**config.mk**
```make
export PLATFORM = asap7
export DESIGN_NAME = armleocpu_simple2axi_converter
export DESIGN_NICKNAME = d
export VERILOG_FILES = /design/src/rtl/armleocpu_simple2axi_converter.sv
export SDC_FILE = /design/constraint.sdc
export NUM_CORES = 1
export LEC_CHECK = 0
export BUFFER_PORTS_ARGS = -buffer_cell BUFx4_ASAP7_75t_R
export CORE_UTILIZATION = 35
export CORNER = TC
export DETAILED_ROUTE_END_ITERATION = 8
export PLACE_DENSITY = 0.68
export SYNTH_ARGS = -nofsm -noshare
export SYNTH_HDL_FRONTEND = slang
export SYNTH_SLANG_ARGS = --single-unit
```
**constraint.sdc**
```tcl
# times in ps, capacitances in fF
create_clock -name clk -period 260 [get_ports clk]
set_input_delay 0 -clock clk [delete_from_list [all_inputs] [get_ports clk]]
set_output_delay 0 -clock clk [all_outputs]
set_load 5 [all_outputs]
```
**src/rtl/armleocpu_simple2axi_converter.sv**
```systemverilog
// Simple single-outstanding request to AXI4-Lite master bridge.
// Optional SIMPLE2AXI_ALIGN_CHECK_EN: misaligned requests complete locally with SLVERR.
//   state      | meaning
//   IDLE       | ready for a new request
//   WRITE_REQ  | AW and W offered, each retired independently
//   WRITE_RESP | waiting for B beat
//   READ_REQ   | AR offered
//   READ_RESP  | waiting for R beat
module armleocpu_simple2axi_converter #(
  parameter int ADDR_WIDTH = 34
) (
  input  logic                  clk,
  input  logic                  rst_n,
  input  logic                  valid,
  output logic                  ready,
  input  logic                  write,
  input  logic [ADDR_WIDTH-1:0] address,
  input  logic [31:0]           write_data,
  input  logic [3:0]            write_byteenable,
  output logic                  done,
  output logic [1:0]            response,
  output logic [31:0]           read_data,
  output logic                  axi_awvalid,
  input  logic                  axi_awready,
  output logic [ADDR_WIDTH-1:0] axi_awaddr,
  output logic                  axi_wvalid,
  input  logic                  axi_wready,
  output logic [31:0]           axi_wdata,
  output logic [3:0]            axi_wstrb,
  input  logic                  axi_bvalid,
  output logic                  axi_bready,
  input  logic [1:0]            axi_bresp,
  output logic                  axi_arvalid,
  input  logic                  axi_arready,
  output logic [ADDR_WIDTH-1:0] axi_araddr,
  input  logic                  axi_rvalid,
  output logic                  axi_rready,
  input  logic [1:0]            axi_rresp,
  input  logic [31:0]           axi_rdata
);

  typedef enum logic [2:0] {IDLE, WRITE_REQ, WRITE_RESP, READ_REQ, READ_RESP} state_t;

  state_t                state_q, state_d;
  logic [ADDR_WIDTH-1:0] addr_q, addr_d;
  logic [31:0]           wdata_q, wdata_d;
  logic [3:0]            wstrb_q, wstrb_d;
  logic                  awvalid_q, awvalid_d;
  logic                  wvalid_q, wvalid_d;
  logic                  arvalid_q, arvalid_d;
  logic                  aw_done_q, aw_done_d;
  logic                  w_done_q, w_done_d;
  logic                  done_q, done_d;
  logic [1:0]            response_q, response_d;
  logic [31:0]           read_data_q, read_data_d;
  logic                  misaligned;
  logic                  aw_hs, w_hs;

`ifdef SIMPLE2AXI_ALIGN_CHECK_EN
  assign misaligned = (address[1:0] != 2'b00);
`else
  assign misaligned = 1'b0;
`endif

  assign aw_hs = awvalid_q && axi_awready;
  assign w_hs  = wvalid_q && axi_wready;

  always_comb begin
    state_d     = state_q;
    addr_d      = addr_q;
    wdata_d     = wdata_q;
    wstrb_d     = wstrb_q;
    awvalid_d   = awvalid_q;
    wvalid_d    = wvalid_q;
    arvalid_d   = arvalid_q;
    aw_done_d   = aw_done_q;
    w_done_d    = w_done_q;
    done_d      = 1'b0;
    response_d  = response_q;
    read_data_d = read_data_q;
    case (state_q)
      IDLE: begin
        if (valid) begin
          addr_d    = address;
          wdata_d   = write_data;
          wstrb_d   = write_byteenable;
          aw_done_d = 1'b0;
          w_done_d  = 1'b0;
          if (misaligned) begin
            response_d = 2'b10;
            done_d     = 1'b1;
          end else if (write) begin
            state_d   = WRITE_REQ;
            awvalid_d = 1'b1;
            wvalid_d  = 1'b1;
          end else begin
            state_d   = READ_REQ;
            arvalid_d = 1'b1;
          end
        end
      end
      WRITE_REQ: begin
        if (aw_hs) begin
          awvalid_d = 1'b0;
          aw_done_d = 1'b1;
        end
        if (w_hs) begin
          wvalid_d = 1'b0;
          w_done_d = 1'b1;
        end
        if ((aw_done_q || aw_hs) && (w_done_q || w_hs))
          state_d = WRITE_RESP;
      end
      WRITE_RESP: begin
        if (axi_bvalid) begin
          response_d = axi_bresp;
          done_d     = 1'b1;
          state_d    = IDLE;
        end
      end
      READ_REQ: begin
        if (axi_arready) begin
          arvalid_d = 1'b0;
          state_d   = READ_RESP;
        end
      end
      READ_RESP: begin
        if (axi_rvalid) begin
          read_data_d = axi_rdata;
          response_d  = axi_rresp;
          done_d      = 1'b1;
          state_d     = IDLE;
        end
      end
      default: state_d = IDLE;
    endcase
  end

  always_ff @(posedge clk) begin
    if (!rst_n) begin
      state_q     <= IDLE;
      addr_q      <= '0;
      wdata_q     <= '0;
      wstrb_q     <= '0;
      awvalid_q   <= 1'b0;
      wvalid_q    <= 1'b0;
      arvalid_q   <= 1'b0;
      aw_done_q   <= 1'b0;
      w_done_q    <= 1'b0;
      done_q      <= 1'b0;
      response_q  <= 2'b00;
      read_data_q <= '0;
    end else begin
      state_q     <= state_d;
      addr_q      <= addr_d;
      wdata_q     <= wdata_d;
      wstrb_q     <= wstrb_d;
      awvalid_q   <= awvalid_d;
      wvalid_q    <= wvalid_d;
      arvalid_q   <= arvalid_d;
      aw_done_q   <= aw_done_d;
      w_done_q    <= w_done_d;
      done_q      <= done_d;
      response_q  <= response_d;
      read_data_q <= read_data_d;
    end
  end

  // Readies are gated by rst_n so nothing is accepted while reset is asserted.
  assign ready       = rst_n && (state_q == IDLE);
  assign axi_bready  = rst_n && (state_q == WRITE_RESP);
  assign axi_rready  = rst_n && (state_q == READ_RESP);
  assign axi_awvalid = awvalid_q;
  assign axi_awaddr  = addr_q;
  assign axi_wvalid  = wvalid_q;
  assign axi_wdata   = wdata_q;
  assign axi_wstrb   = wstrb_q;
  assign axi_arvalid = arvalid_q;
  assign axi_araddr  = addr_q;
  assign done        = done_q;
  assign response    = response_q;
  assign read_data   = read_data_q;

endmodule

```
Yosys cells after proc, flatten, opt, wreduce, memory -nomap -nowiden
Index checks and enable logic that the tools add are counted.
{"block": "totals", "in_bits": 115, "word_cells": 74, "output_inout_bits": 145, "reg_bits": 113}
{"block": "classes", "n_eq_ne": 13, "reduce_logical": 21, "muxes": 28}
{"op": "$ne 2x2->1 const B", "count": 9}
{"op": "$mux 3", "count": 5}
{"op": "$pmux 3 s5", "count": 1}
{"op": "$mux 1", "count": 12}
{"op": "$pmux 1 s2", "count": 6}
{"op": "$reduce_and 4->1", "count": 3}
{"op": "$reduce_and 3->1", "count": 3}
{"op": "$eq 3x2->1 const B", "count": 2}
{"op": "$logic_and 1x1->1", "count": 6}
{"op": "$mux 2", "count": 3}
{"op": "$reduce_bool 2->1", "count": 3}
{"op": "$reduce_and 5->1", "count": 1}
{"op": "$pmux 2 s2", "count": 1}
{"op": "$reduce_and 2->1", "count": 2}
{"op": "$eq 3x1->1 const B", "count": 1}
{"op": "$eq 3x3->1 const B", "count": 1}
{"op": "$logic_not 3->1", "count": 1}
{"op": "$logic_or 1x1->1", "count": 2}

Depth between registers and ports, before layout
Gate-level depths: netlist of the first run.
{"block": "depth", "depth_word": 5, "mapped_depth": 8, "ltp_nobuf": 5}

Worst setup path after synthesis of the first run
No wires, ideal clock.
{"block": "synth_timing", "kind": "flip-flop to flip-flop", "from": "reg state_q[1]", "to": "reg response_q[0] (netlist: response[0])", "path_buffers": 1, "setup_time_ps": 17.8, "stages_incl_launch_ff": 6, "arrival_ps": 216.3, "path_slack_ps": 26.0, "synth_period_minus_slack_ps": 234.0, "path_cell_list": "DFFHQNx1 > BUFx3 > XOR2x2 > AND4x1 > OA21x2 > OA21x2"}
{"block": "synth_via", "elab_chain_cells": 3, "word_cells_on_any_way": 7, "cone_classes": "eq/ne: 4; mux: 1; reduce/logical: 2"}
{"item": "start, declared", "line": "44", "text": "state_t state_q, state_d;"}
{"item": "start signal, assigned", "line": "154", "text": "state_q <= state_d;"}
{"item": "$eq 3x3->1 or $eq 3x2->1 (tied branches)", "line": "81", "text": "case (state_q)"}
{"item": "$ne 2x2->1 (no source line) or $reduce_bool 2->1 (tied branches)"}
{"item": "$reduce_and 3->1 (no source line)"}
{"item": "end signal, assigned", "line": "164", "text": "response_q <= response_d;"}
{"item": "end, declared", "line": "54", "text": "logic [1:0] response_q, response_d;"}
Parallel ways exist; a longest one is shown, timed or not.
A chain may end at the register's enable or synchronous reset.

Worst setup path after layout of the first run
{"block": "layout_timing", "from": "reg state_q[1]", "to": "reg addr_q[1] (netlist: axi_araddr[1])"}
{"block": "layout_via", "elab_chain_cells": 2}
{"item": "$logic_not 3->1", "line": "81"}
{"item": "$reduce_and 2->1 (no source line)"}
{"item": "end signal, assigned", "line": "155", "text": "addr_q <= addr_d;"}
{"item": "end, declared", "line": "45", "text": "logic [ADDR_WIDTH-1:0] addr_q, addr_d;"}
No other way between the ends.

==> out/results.tsv, run 1 <==
stage	metric	value	unit
yosys	Yosys top cell by area	DFFHQNx1	
clock_tree	clk root buf	BUFx4	
clock_tree	Worst-path clk slew	14	ps
job	max-cap violations	0	
floorplan	Ports	260	
yosys	xor and xnor area share after synthesis	0.225	%
routing	DR iter-0 viols	129	
floorplan	total core area	199	um^2
yosys	Compound-Gate Fraction of Synth Area	32.0	%
yosys	YS warnings	1	
timing	Slew HR	62.7	%
setup_path	CP Class	flop to flop	
routing	DRT antenna net count	0	
yosys	top-count cell post-synth	INVx1	
floorplan	std cell rows	52	
clock_tree	Num CTS Buffers	17	
timing	worst slew pin tran	119	ps
cells_and_area	Fillers	885	
floorplan	die height	16.3	um
setup_path	reg2reg start	state_q[1]	
setup_path	r2r endpoint	axi_araddr[1]	
yosys	largest family of logic cells by synthesized area	compound AO/OA/AOI/OAI gates	
yosys	Post-synth ARST share	0	%
hold_path	Hold Crit Class	input port to flop	
floorplan	die span in x	16.3	um
cells_and_area	Area Overhead vs Synth	79.7	%
cells_and_area	Ant. Diodes	0	
power_and_ir_drop	Max IR drop VDD	7.38	mV
routing	vias per cell	6.11	
yosys	syn_nets	691	
yosys	synth cell count leaders	INVx1, DFFHQNx1, AO21x1	
outcome	outcome	complete, no violations	
power_and_ir_drop	Final Total Pwr	2.81	mW
clock_tree	CTS tree	built	
yosys	unique cell type count in the Yosys netlist	24	
yosys	FF+latch count, synth	113	
setup_path	reg2reg path depth	7	
timing	Finish-stage setup viols	0	
global_routing	first-pass GRT wire length	3180	um
timing	Final Hold Viols	0	
setup_path	crit path from	state_q[1]	
routing	WL/cell	1.81	um
setup_path	Critical Path Source Type	flop	
floorplan	Die ar.	265	um^2
clock_tree	clock tree sinks	113	
power_and_ir_drop	Leak	138	nW
routing	vias	7615	
timing	min Tclk post-route	253	ps
floorplan	initial core utilization	35.8	%
yosys	simple-gate share of the synthesized area	5.26	%
global_routing	total global-route track usage	9.32	%
global_routing	grt ovf	0	
yosys	adder-cell share of the synthesized area	0	%
cells_and_area	Post-layout nets	1244	
cells_and_area	Final Instance Area	128	um^2
clock_tree	H-tree levels	4	
global_routing	largest net degree at the start of global routing	60	
setup_path	WP data required	336	ps
clock_tree	latest clock arrival within the worst-skew pair	82	ps
yosys	Mean Syn Cell Area	0.124	um^2
yosys	post-synth top area share	46.2	%
place	DP Wirelength	1370	um
yosys	Seq/Total Area, Yosys	46.2	%
yosys	largest cells by area after synthesis	DFFHQNx1, OA211x2, AO21x1	
global_routing	number of global-route vias before repair	6614	
routing	final WL	2260	um
routing	First-pass DRT Iterations	3	
timing	max-slew violation count	0	
power_and_ir_drop	Cell Pwr Density	22000	nW/um^2
place	port bufs	259	
setup_path	CP endpoint	axi_araddr[1]	
setup_path	crit end category	flop	
setup_path	WP data arrival	329	ps
timing	Tcrit/Tclk final	97.3	%
place	placed cell areas	96.3	um^2
yosys	Syn Inst Count	576	
clock_tree	CTS max path bufs	2	
cells_and_area	share of post-route cells with drive strength above 1	68.5	%
yosys	Synth Flop Type	DFFHQNx1	
routing	DR DRC count	0	
setup_path	CP Max Fanout	37	
hold_path	Min-Delay Path Depth	5	
place	GPL Wtd Cong	0.551	
timing	maximum clock frequency	3950	MHz
setup_path	FF-to-FF setup slack	7	ps
timing	Final Skew	4.42	ps
yosys	mapped cell area	71.3	um^2
==> metal layers <==
layer	GRT usage [%]	routed length, um	share of wire [%]
M3	17.9	1080	48
M4	5.98	304	13
M2	18.1	750	33
M7	0	0	0
M6	0	0	0
M5	3.97	125	5.5
==> layout by cell type (no fill, tap or decap), drive strengths merged <==
cell type,synthesis,layout
INV,117,119
NAND3,1,1
AO21,110,110
NAND2,3,3
AND3,6,7
OA21,9,9
AND5,1,1
AO32,2,2
AND2,11,11
AND4,5,5
OR4,1,1
OR3,7,7
NOR2,3,3
OA211,103,103
XOR2,1,1
BUF,83,646
DFFHQN,113,113
==> layout make-up <==
class	count	area (um^2)	area share, %
Clock buffer	30	6.24	4.87
Clock inverter	2	0.146	0.114
Inverter	117	5.19	4.05
Multi-Input combinational cell	264	27.1	21.1
Sequential cell	113	33.0	25.7
Tap cell	104	3.03	2.37
Timing Repair Buffer	616	53.5	41.8
==> worst min path at each step <==
| stage | start | endpoint | slack (ps) |
|---|---|---|---|
| global placement | axi_rdata[13] | read_data[13] | 43 |
| CTS | address[4] | axi_araddr[4] | -44 |
| finish | axi_bresp[0] | response[0] | 4 |
| global route | axi_rresp[1] | response[1] | 0.5 |
| floorplan | axi_rdata[0] | read_data[0] | 19 |
| detailed placement | axi_rdata[23] | read_data[23] | 43 |
==> where the power goes <==
group / switching [mW] / internal [mW] / total [mW] / leakage (nW)
combinational: 0.672 / 0.674 / 1.35 / 104
clock: 0.224 / 0.498 / 0.722 / 9.48
sequential: 0.0331 / 0.711 / 0.744 / 25.3
==> worst max-delay path, cell delays in order (launching register included) <==
cell and delay, ps:
DFFHQNx1 54, BUFx3 24, AND3x4 33, BUFx3 21, BUFx6f 25, AO21x1 29, OA211x2 34, BUFx2 19
==> per-stage QoR <==
step	util (%)	setup slack [ps]	hold WS, ps	std cells	TNS, ps
detailed placement	48.3	17.6	43.3	874	0
global placement	48.3	21.4	43.2	874	0
CTS	58.6	0.135	-44.3	1094	0
global route	64.3	-2.28	0.453	1246	-4.79
floorplan	-	26.0	19.4	576	0
finish	64.3	6.92	3.67	1246	0
==> cell families after synthesis <==
group                     count (synthesis)
DFF                                     113
AOI/OAI and AO/OA                       224
xor gates and xnor gates                  1
buffers and inverters                   200
and+or+nand+nor                          38
==> sequential cells by signal, summed over array words and instances, names as in the netlist, 2 cells and up <==
signal	cells
response	2
axi_wdata	32
axi_araddr	34
state_q	3
read_data	32
axi_wstrb	4
==> timing repair <==
item,in CTS,in global routing
setup endpoints to repair,3,14
endpoints found under the hold margin,112,70
gates cloned,1,0
setup buffers,6,9
hold buffers,183,143
pin swaps,1,1
gates resized for setup,9,4
No activity file was read; power rests on OpenSTA's default activity.
==> run 2, diff against run 1 <==
- CELL_PAD_IN_SITES_DETAIL_PLACEMENT: not set -> 2
- CELL_PAD_IN_SITES_GLOBAL_PLACEMENT: not set -> 2
- CORE_UTILIZATION: 35 -> 28
- PLACE_DENSITY: 0.68 -> 0.86
==> run 2 against run 1 <==
The flow now finishes with violations (setup timing). Via count increased by 5.5%. Sequential power increased by 1%. Setup slack got worse by 9.9 ps. Non-clock buffer count decreased by 3. Critical endpoint is now axi_araddr[17]. Fmax decreased by 3.8%. Global-route usage increased by 1.2 points. Cell count increased by 0.72%. Register-to-register slack got worse by 9.9 ps. Clock power decreased by 8.3%.
==> out/results.tsv, run 2 (synthesized netlist as in run 1, its figures left out) <==
stage	metric	value	unit	change
setup_path	r2r endpoint	axi_araddr[17]		was axi_araddr[1]
cells_and_area	most frequent cells in the layout	BUFx2, BUFx4, INVx1, DFFHQNx1, AO21x1		unchanged
timing	worst slew pin tran	127	ps	was 119 ps
timing	Tcrit/Tclk final	101	%	was 97.3%
clock_tree	Num CTS Buffers	17		unchanged
setup_path	reg2reg start	state_q[1]		unchanged
floorplan	Die ar.	322	um^2	was 265 um^2
global_routing	grt ovf	0		unchanged
clock_tree	H-tree levels	4		unchanged
clock_tree	CTS max path bufs	2		unchanged
job	max-cap violations	0		unchanged
clock_tree	clock tree sinks	113		unchanged
setup_path	WP data required	338	ps	was 336 ps
power_and_ir_drop	Gate power share	49.3	%	was 47.9%
cells_and_area	Ant. Diodes	0		unchanged
routing	WL/cell	2.91	um	was 1.81 um
cells_and_area	Fillers	1781		was 885
cells_and_area	multi-input combinational cell area	27.0	um^2	was 27.1 um^2
floorplan	die height	18.0	um	was 16.3 um
power_and_ir_drop	Clk pwr share	23.7	%	was 25.7%
floorplan	std cell rows	58		was 52
hold_path	Hold Path End	axi_wdata[2]		was response[0]
routing	DR DRC count	0		unchanged
power_and_ir_drop	Sw Ratio	36.9	%	was 33.0%
cells_and_area	Post-layout nets	1241		was 1,244
cells_and_area	Area Overhead vs Synth	79.4	%	was 79.7%
timing	setup ws final	-2.98	ps	was 6.92 ps
timing	Slew HR	60.4	%	was 62.7%
setup_path	WP data arrival	340	ps	was 329 ps
power_and_ir_drop	Max IR drop VDD	6.96	mV	was 7.38 mV
cells_and_area	max reg flops	34		unchanged
place	pre-CTS WS	-10.0	ps	was 17.6 ps
setup_path	CP Max Fanout	33		was 37
clock_tree	CTS tree	built		unchanged
power_and_ir_drop	Pint	1.76	mW	was 1.88 mW
global_routing	total global-route track usage	10.5	%	was 9.32%
power_and_ir_drop	Leak	134	nW	was 138 nW
setup_path	crit path from	state_q[1]		unchanged
clock_tree	Worst-path clk slew	16	ps	was 14 ps
hold_path	hold_sp	rst_n		was axi_bresp[0]
routing	First-pass DRT Iterations	4		was 3
routing	vias per cell	6.40		was 6.11
cells_and_area	final core utilization	51.3	%	was 64.3%
setup_path	crit end category	flop		unchanged
timing	maximum clock frequency	3800	MHz	was 3950 MHz
floorplan	Ports	260		unchanged
routing	DRT antenna net count	0		unchanged
outcome	failing checks	setup timing		
timing	min Tclk post-route	263	ps	was 253 ps
floorplan	die span in x	18.0	um	was 16.3 um
power_and_ir_drop	sequential power share	27.0	%	was 26.5%
timing	Finish-stage setup viols	7		was 0
routing	DR iter-0 viols	133		was 129
cells_and_area	Sequential Area	33.0	um^2	unchanged
hold_path	Min-Delay Path Depth	3		was 5
global_routing	largest net degree at the start of global routing	49		was 60
timing	RSZ-0062 raised after global routing	true		
routing	vias	8031		was 7,615
setup_path	Critical Path Source Type	flop		unchanged
timing	max-slew violation count	0		unchanged
setup_path	FF-to-FF setup slack	-3	ps	was 7 ps
power_and_ir_drop	Sw Pwr	1.03	mW	was 929 uW
clock_tree	latest clock arrival within the worst-skew pair	82	ps	about the same
hold_path	Hold Crit Class	input port to flop		unchanged
routing	final WL	3650	um	was 2260 um
timing	Post-Route Setup TNS	-12.0	ps	was 0 ps
cells_and_area	most common cell after layout, fill and taps aside	BUFx2		unchanged
cells_and_area	share of post-route cells with drive strength above 1	68.3	%	was 68.5%
place	port bufs	259		unchanged
outcome	outcome	finished with violations		was complete, no violations
floorplan	total core area	249	um^2	was 199 um^2
setup_path	CP Class	flop to flop		unchanged
setup_path	reg2reg path depth	6		was 7
place	DP Wirelength	1630	um	was 1370 um
timing	Final Skew	5.21	ps	was 4.42 ps
timing	Final Hold Viols	0		unchanged
floorplan	initial core utilization	28.6	%	was 35.8%
global_routing	first-pass GRT wire length	4250	um	was 3180 um
clock_tree	clk root buf	BUFx4		unchanged
timing	WHS	5.07	ps	was 3.67 ps
global_routing	number of global-route vias before repair	7344		was 6,614
power_and_ir_drop	Cell Pwr Density	21800	nW/um^2	was 22,000 nW/um^2
place	GPL Wtd Cong	0.534		was 0.551
run 2: cell count changes in the layout (fill, tap and decap cells not counted), moves of 2 or more:
cell / before / now
BUFx3: 22 / 14
INVx5: 0 / 4
BUFx2: 327 / 330
BUFx10: 21 / 19
BUFx6f: 10 / 8
CKINVDCx5p33: 0 / 2
INVx3: 3 / 5
run 2: metrics by stage:
step	power (mW)	area, um^2	std cells
6_report	2.79	128	1255
4_1_cts	2.69	117	1106
3_3_place_gp	1.93	96.3	882
3_5_place_dp	1.94	96.3	882
5_1_grt	2.86	128	1255
2_1_floorplan	1.63	71.3	576
run 2: timing repair:
action | CTS | global route
pin swaps | 2 | 0
setup endpoints to repair | 40 | 64
gates resized for setup | 10 | 9
cloned | 1 | 0
hold endpoints to repair | 111 | 85
setup buffers | 6 | 5
hold buffers | 186 | 144
run 2: layer usage:
metal / share of wire (%) / wire (um) / track usage, % / up-vias
M1: - / - / - / 3001
M2: 32 / 1170 / 20.4 / 4372
M3: 55 / 2010 / 22.7 / 514
M4: 9.2 / 336 / 4.75 / 142
M5: 3.8 / 138 / 3.17 / 2
M6: 0 / 0 / 0 / 0
M7: 0 / 0 / 0 / -
run 2: critical path, cell delays in order (launching register included):
cell and delay (ps):
DFFHQNx1 57, BUFx3 30, AND3x4 32, BUFx6f 26
AO21x1 34, OA211x2 37, BUFx2 20
run 2: final cells by class:
class | instances | share of cell area (%)
tap | 116 | 2.64
clock inverter | 11 | 1.14
inverter | 117 | 4.08
timing repair buffer | 613 | 41.6
multi-input combinational | 264 | 21.1
sequential | 113 | 25.8
clock buffer | 21 | 3.64
run 2: how the worst max path moves through the flow:
stage / slack, ps / end / cells past startpoint
global route: -10 / axi_araddr[20] / 6
finish: -3 / axi_araddr[17] / 6
CTS: 2 / axi_rready / 5
global placement: -4 / axi_araddr[2] / 4
floorplan: 26 / response[0] / 5
detailed placement: -10 / axi_araddr[0] / 4
run 2: power groups by stage:
stage	Clock [mW]	Combinational [mW]	Sequential [mW]
2_1_floorplan	0	0.869	0.757
3_3_place_gp	0	1.17	0.762
3_5_place_dp	0	1.17	0.764
4_1_cts	0.666	1.28	0.743
5_1_grt	0.685	1.42	0.755
6_report	0.662	1.38	0.752
==> run 3, diff against run 2 <==
- CELL_PAD_IN_SITES_DETAIL_PLACEMENT: 2 -> not set
- CELL_PAD_IN_SITES_GLOBAL_PLACEMENT: 2 -> not set
- CORE_MARGIN: not set -> 2.5
- CORE_UTILIZATION: 28 -> 35
- PLACE_DENSITY: 0.86 -> 0.68
- clock period: 260 -> 340 ps (I/O delays scaled with it)
==> run 3 against run 2 <==
The flow now finishes without violations. Non-clock buffer count down 26. Via count fell by 7.5%. Setup slack gained 19 ps. Clock power fell by 10%. Global-route usage down 2.8 points. Routed wire length fell by 30%. Flip-flop and latch count did not move. Hold slack got worse by 3.2 ps. Cell area fell by 2.0%. Combinational power shrank 27%. Sequential share of layout area is 0.52 points higher. Count of clock-buffer cells in the layout rose by 6.
==> out/results.tsv, run 3 (synthesized netlist as in run 1, its figures left out) <==
stage	metric	value	unit	change
clock_tree	clk root buf	BUFx4		unchanged
timing	Slew HR	43.3	%	was 60.4%
floorplan	initial core utilization	35.8	%	was 28.6%
cells_and_area	max reg flops	34		unchanged
setup_path	CP Class	flop to output port		was flop to flop
place	DP Wirelength	1680	um	was 1630 um
cells_and_area	Ant. Diodes	0		unchanged
cells_and_area	Sequential Area	33.0	um^2	unchanged
cells_and_area	Area Overhead vs Synth	75.8	%	was 79.4%
global_routing	largest net degree at the start of global routing	93		was 49
routing	DR DRC count	0		unchanged
clock_tree	H-tree levels	4		unchanged
cells_and_area	most common cell after layout, fill and taps aside	BUFx2		unchanged
cells_and_area	Fillers	939		was 1,781
setup_path	CP Max Fanout	34		was 33
setup_path	reg2reg path depth	7		was 6
floorplan	std cell rows	52		was 58
routing	WL/cell	2.10	um	was 2.91 um
timing	Post-Route Setup TNS	0	ps	was -12.0 ps
cells_and_area	Final Instance Area	125	um^2	was 128 um^2
setup_path	Critical Path Source Type	flop		unchanged
routing	M4 wire length	438	um	was 336 um
timing	Finish-stage setup viols	0		was 7
cells_and_area	Post-layout nets	1214		was 1,241
clock_tree	Worst-path clk slew	14	ps	was 16 ps
floorplan	die height	19.3	um	was 18.0 um
timing	maximum clock frequency	3090	MHz	
setup_path	Worst path max stage delay	57	ps	about the same
floorplan	total core area	199	um^2	was 249 um^2
routing	vias per cell	6.11		was 6.40
floorplan	Ports	260		unchanged
clock_tree	clock tree sinks	113		unchanged
timing	worst slew pin tran	181	ps	was 127 ps
routing	post-route M2 wirelength	863	um	was 1170 um
setup_path	r2r endpoint	read_data[23]		was axi_araddr[17]
power_and_ir_drop	sequential power share	26.1	%	was 27.0%
cells_and_area	share of post-route cells with drive strength above 1	67.3	%	was 68.3%
routing	DR iter-0 viols	169		was 133
place	placed cell areas	95.2	um^2	was 96.3 um^2
setup_path	WP data arrival	324	ps	was 340 ps
clock_tree	CTS max path bufs	2		unchanged
timing	Final Skew	5.04	ps	was 5.21 ps
power_and_ir_drop	Gate power share	46.5	%	was 49.3%
setup_path	FF-to-FF setup slack	35	ps	was -3 ps
setup_path	crit path cell chain	BUFx3, INVx1, AND3x4, AND2x2, BUFx4		was BUFx3, AND3x4, BUFx6f, AO21x1, OA211x2, BUFx2
floorplan	Die ar.	371	um^2	was 322 um^2
routing	final WL	2560	um	was 3650 um
setup_path	reg2reg start	state_q[2]		was state_q[1]
clock_tree	CTS tree	built		unchanged
power_and_ir_drop	Sw Pwr	722	uW	was 1.03 mW
outcome	outcome	complete, no violations		was finished with violations
timing	RSZ-0062 raised after global routing	false		was true
power_and_ir_drop	Cell Pwr Density	17400	nW/um^2	was 21,800 nW/um^2
power_and_ir_drop	Pint	1.45	mW	was 1.76 mW
timing	min Tclk post-route	324	ps	
clock_tree	latest clock arrival within the worst-skew pair	83	ps	was 82 ps
power_and_ir_drop	Leak	135	nW	was 134 nW
place	port bufs	259		unchanged
setup_path	crit path from	state_q[2]		was state_q[1]
setup_path	Slowest cell on crit path	AND3x4		was DFFHQNx1
cells_and_area	final core utilization	62.9	%	was 51.3%
setup_path	CP endpoint	axi_rready		was axi_araddr[17]
setup_path	WP data required	340	ps	was 338 ps
clock_tree	Num CTS Buffers	17		unchanged
power_and_ir_drop	Clk pwr share	27.3	%	was 23.7%
power_and_ir_drop	Sw Ratio	33.2	%	was 36.9%
routing	DRT antenna net count	0		unchanged
cells_and_area	most frequent cells in the layout	BUFx2, BUFx4, INVx1		was BUFx2, BUFx4, INVx1, DFFHQNx1, AO21x1
global_routing	first-pass GRT wire length	3610	um	was 4250 um
global_routing	grt ovf	0		unchanged
power_and_ir_drop	Final Total Pwr	2.18	mW	was 2.79 mW
routing	M3 wire length	1080	um	was 2010 um
timing	setup ws final	16.4	ps	was -2.98 ps
place	pre-CTS WS	53.0	ps	was -10.0 ps
global_routing	number of global-route vias before repair	6596		was 7,344
place	GPL Wtd Cong	0.528		was 0.534
cells_and_area	multi-input combinational cell area	26.7	um^2	was 27.0 um^2
routing	First-pass DRT Iterations	3		was 4
global_routing	total global-route track usage	7.67	%	was 10.5%
floorplan	die span in x	19.3	um	was 18.0 um
timing	max-slew violation count	0		unchanged
routing	vias	7426		was 8,031
power_and_ir_drop	Max IR drop VDD	5.20	mV	was 6.96 mV
timing	Tcrit/Tclk final	95.2	%	
hold_path	Hold Crit Class	input port to flop		unchanged
timing	Final Hold Viols	0		unchanged
setup_path	crit end category	output port		was flop
job	max-cap violations	0		unchanged
==> run 3: final cells by class <==
cell class | instances | area share (%)
clock buffer | 27 | 5.18
timing repair buffer | 587 | 40.4
multi-input combinational | 263 | 21.3
sequential | 113 | 26.3
tap | 104 | 2.42
inverter | 117 | 4.11
clock inverter | 5 | 0.337
==> run 3: layer usage <==
metal  global-route usage, %  part of all wire, %  vias up
M6                         0                    0        0
M4                      6.69                   17      132
M2                      14.9                   34     3824
M3                      12.7                   42      525
M5                      4.14                  6.9        0
M1                         -                    -     2945
M7                         0                    0        -
==> run 3: worst min-delay path by stage <==
stage	start	to	slack (ps)	cells after the start
6_report	axi_bvalid	state_q[2]	2	5
2_1_floorplan	axi_rdata[0]	read_data[0]	19	1
5_1_grt	axi_wready	w_done_q	0.3	5
3_3_place_gp	axi_rdata[17]	read_data[17]	43	2
4_1_cts	address[17]	axi_araddr[17]	-46	2
3_5_place_dp	axi_rdata[24]	read_data[24]	43	2
==> run 3: power by group through the flow <==
stage | Clock (mW) | Sequential (mW) | Combinational (mW)
after floorplan | 0 | 0.579 | 0.664
after global placement | 0 | 0.580 | 0.892
after detailed placement | 0 | 0.580 | 0.893
after CTS | 0.601 | 0.568 | 0.957
after global routing | 0.612 | 0.571 | 1.06
final | 0.595 | 0.568 | 1.01
==> run 3: repair_timing <==
item	CTS	global route
gates resized for setup	0	0
hold buffers	180	139
setup buffers	0	0
hold endpoints to repair	111	49
==> run 3: per-stage QoR <==
step	hold WS, ps	instances
4_1_cts	-45.5	1077
3_5_place_dp	43.4	865
6_report	1.89	1216
3_3_place_gp	43.2	865
5_1_grt	0.271	1216
2_1_floorplan	19.4	576
==> run 3: critical path, delay by kind of cell (launching register included) <==
| family | cells | cell delay (ps) |
|---|---|---|
| and+or+nand+nor | 2 | 92 |
| DFF | 1 | 52 |
| buffers and inverters | 3 | 85 |
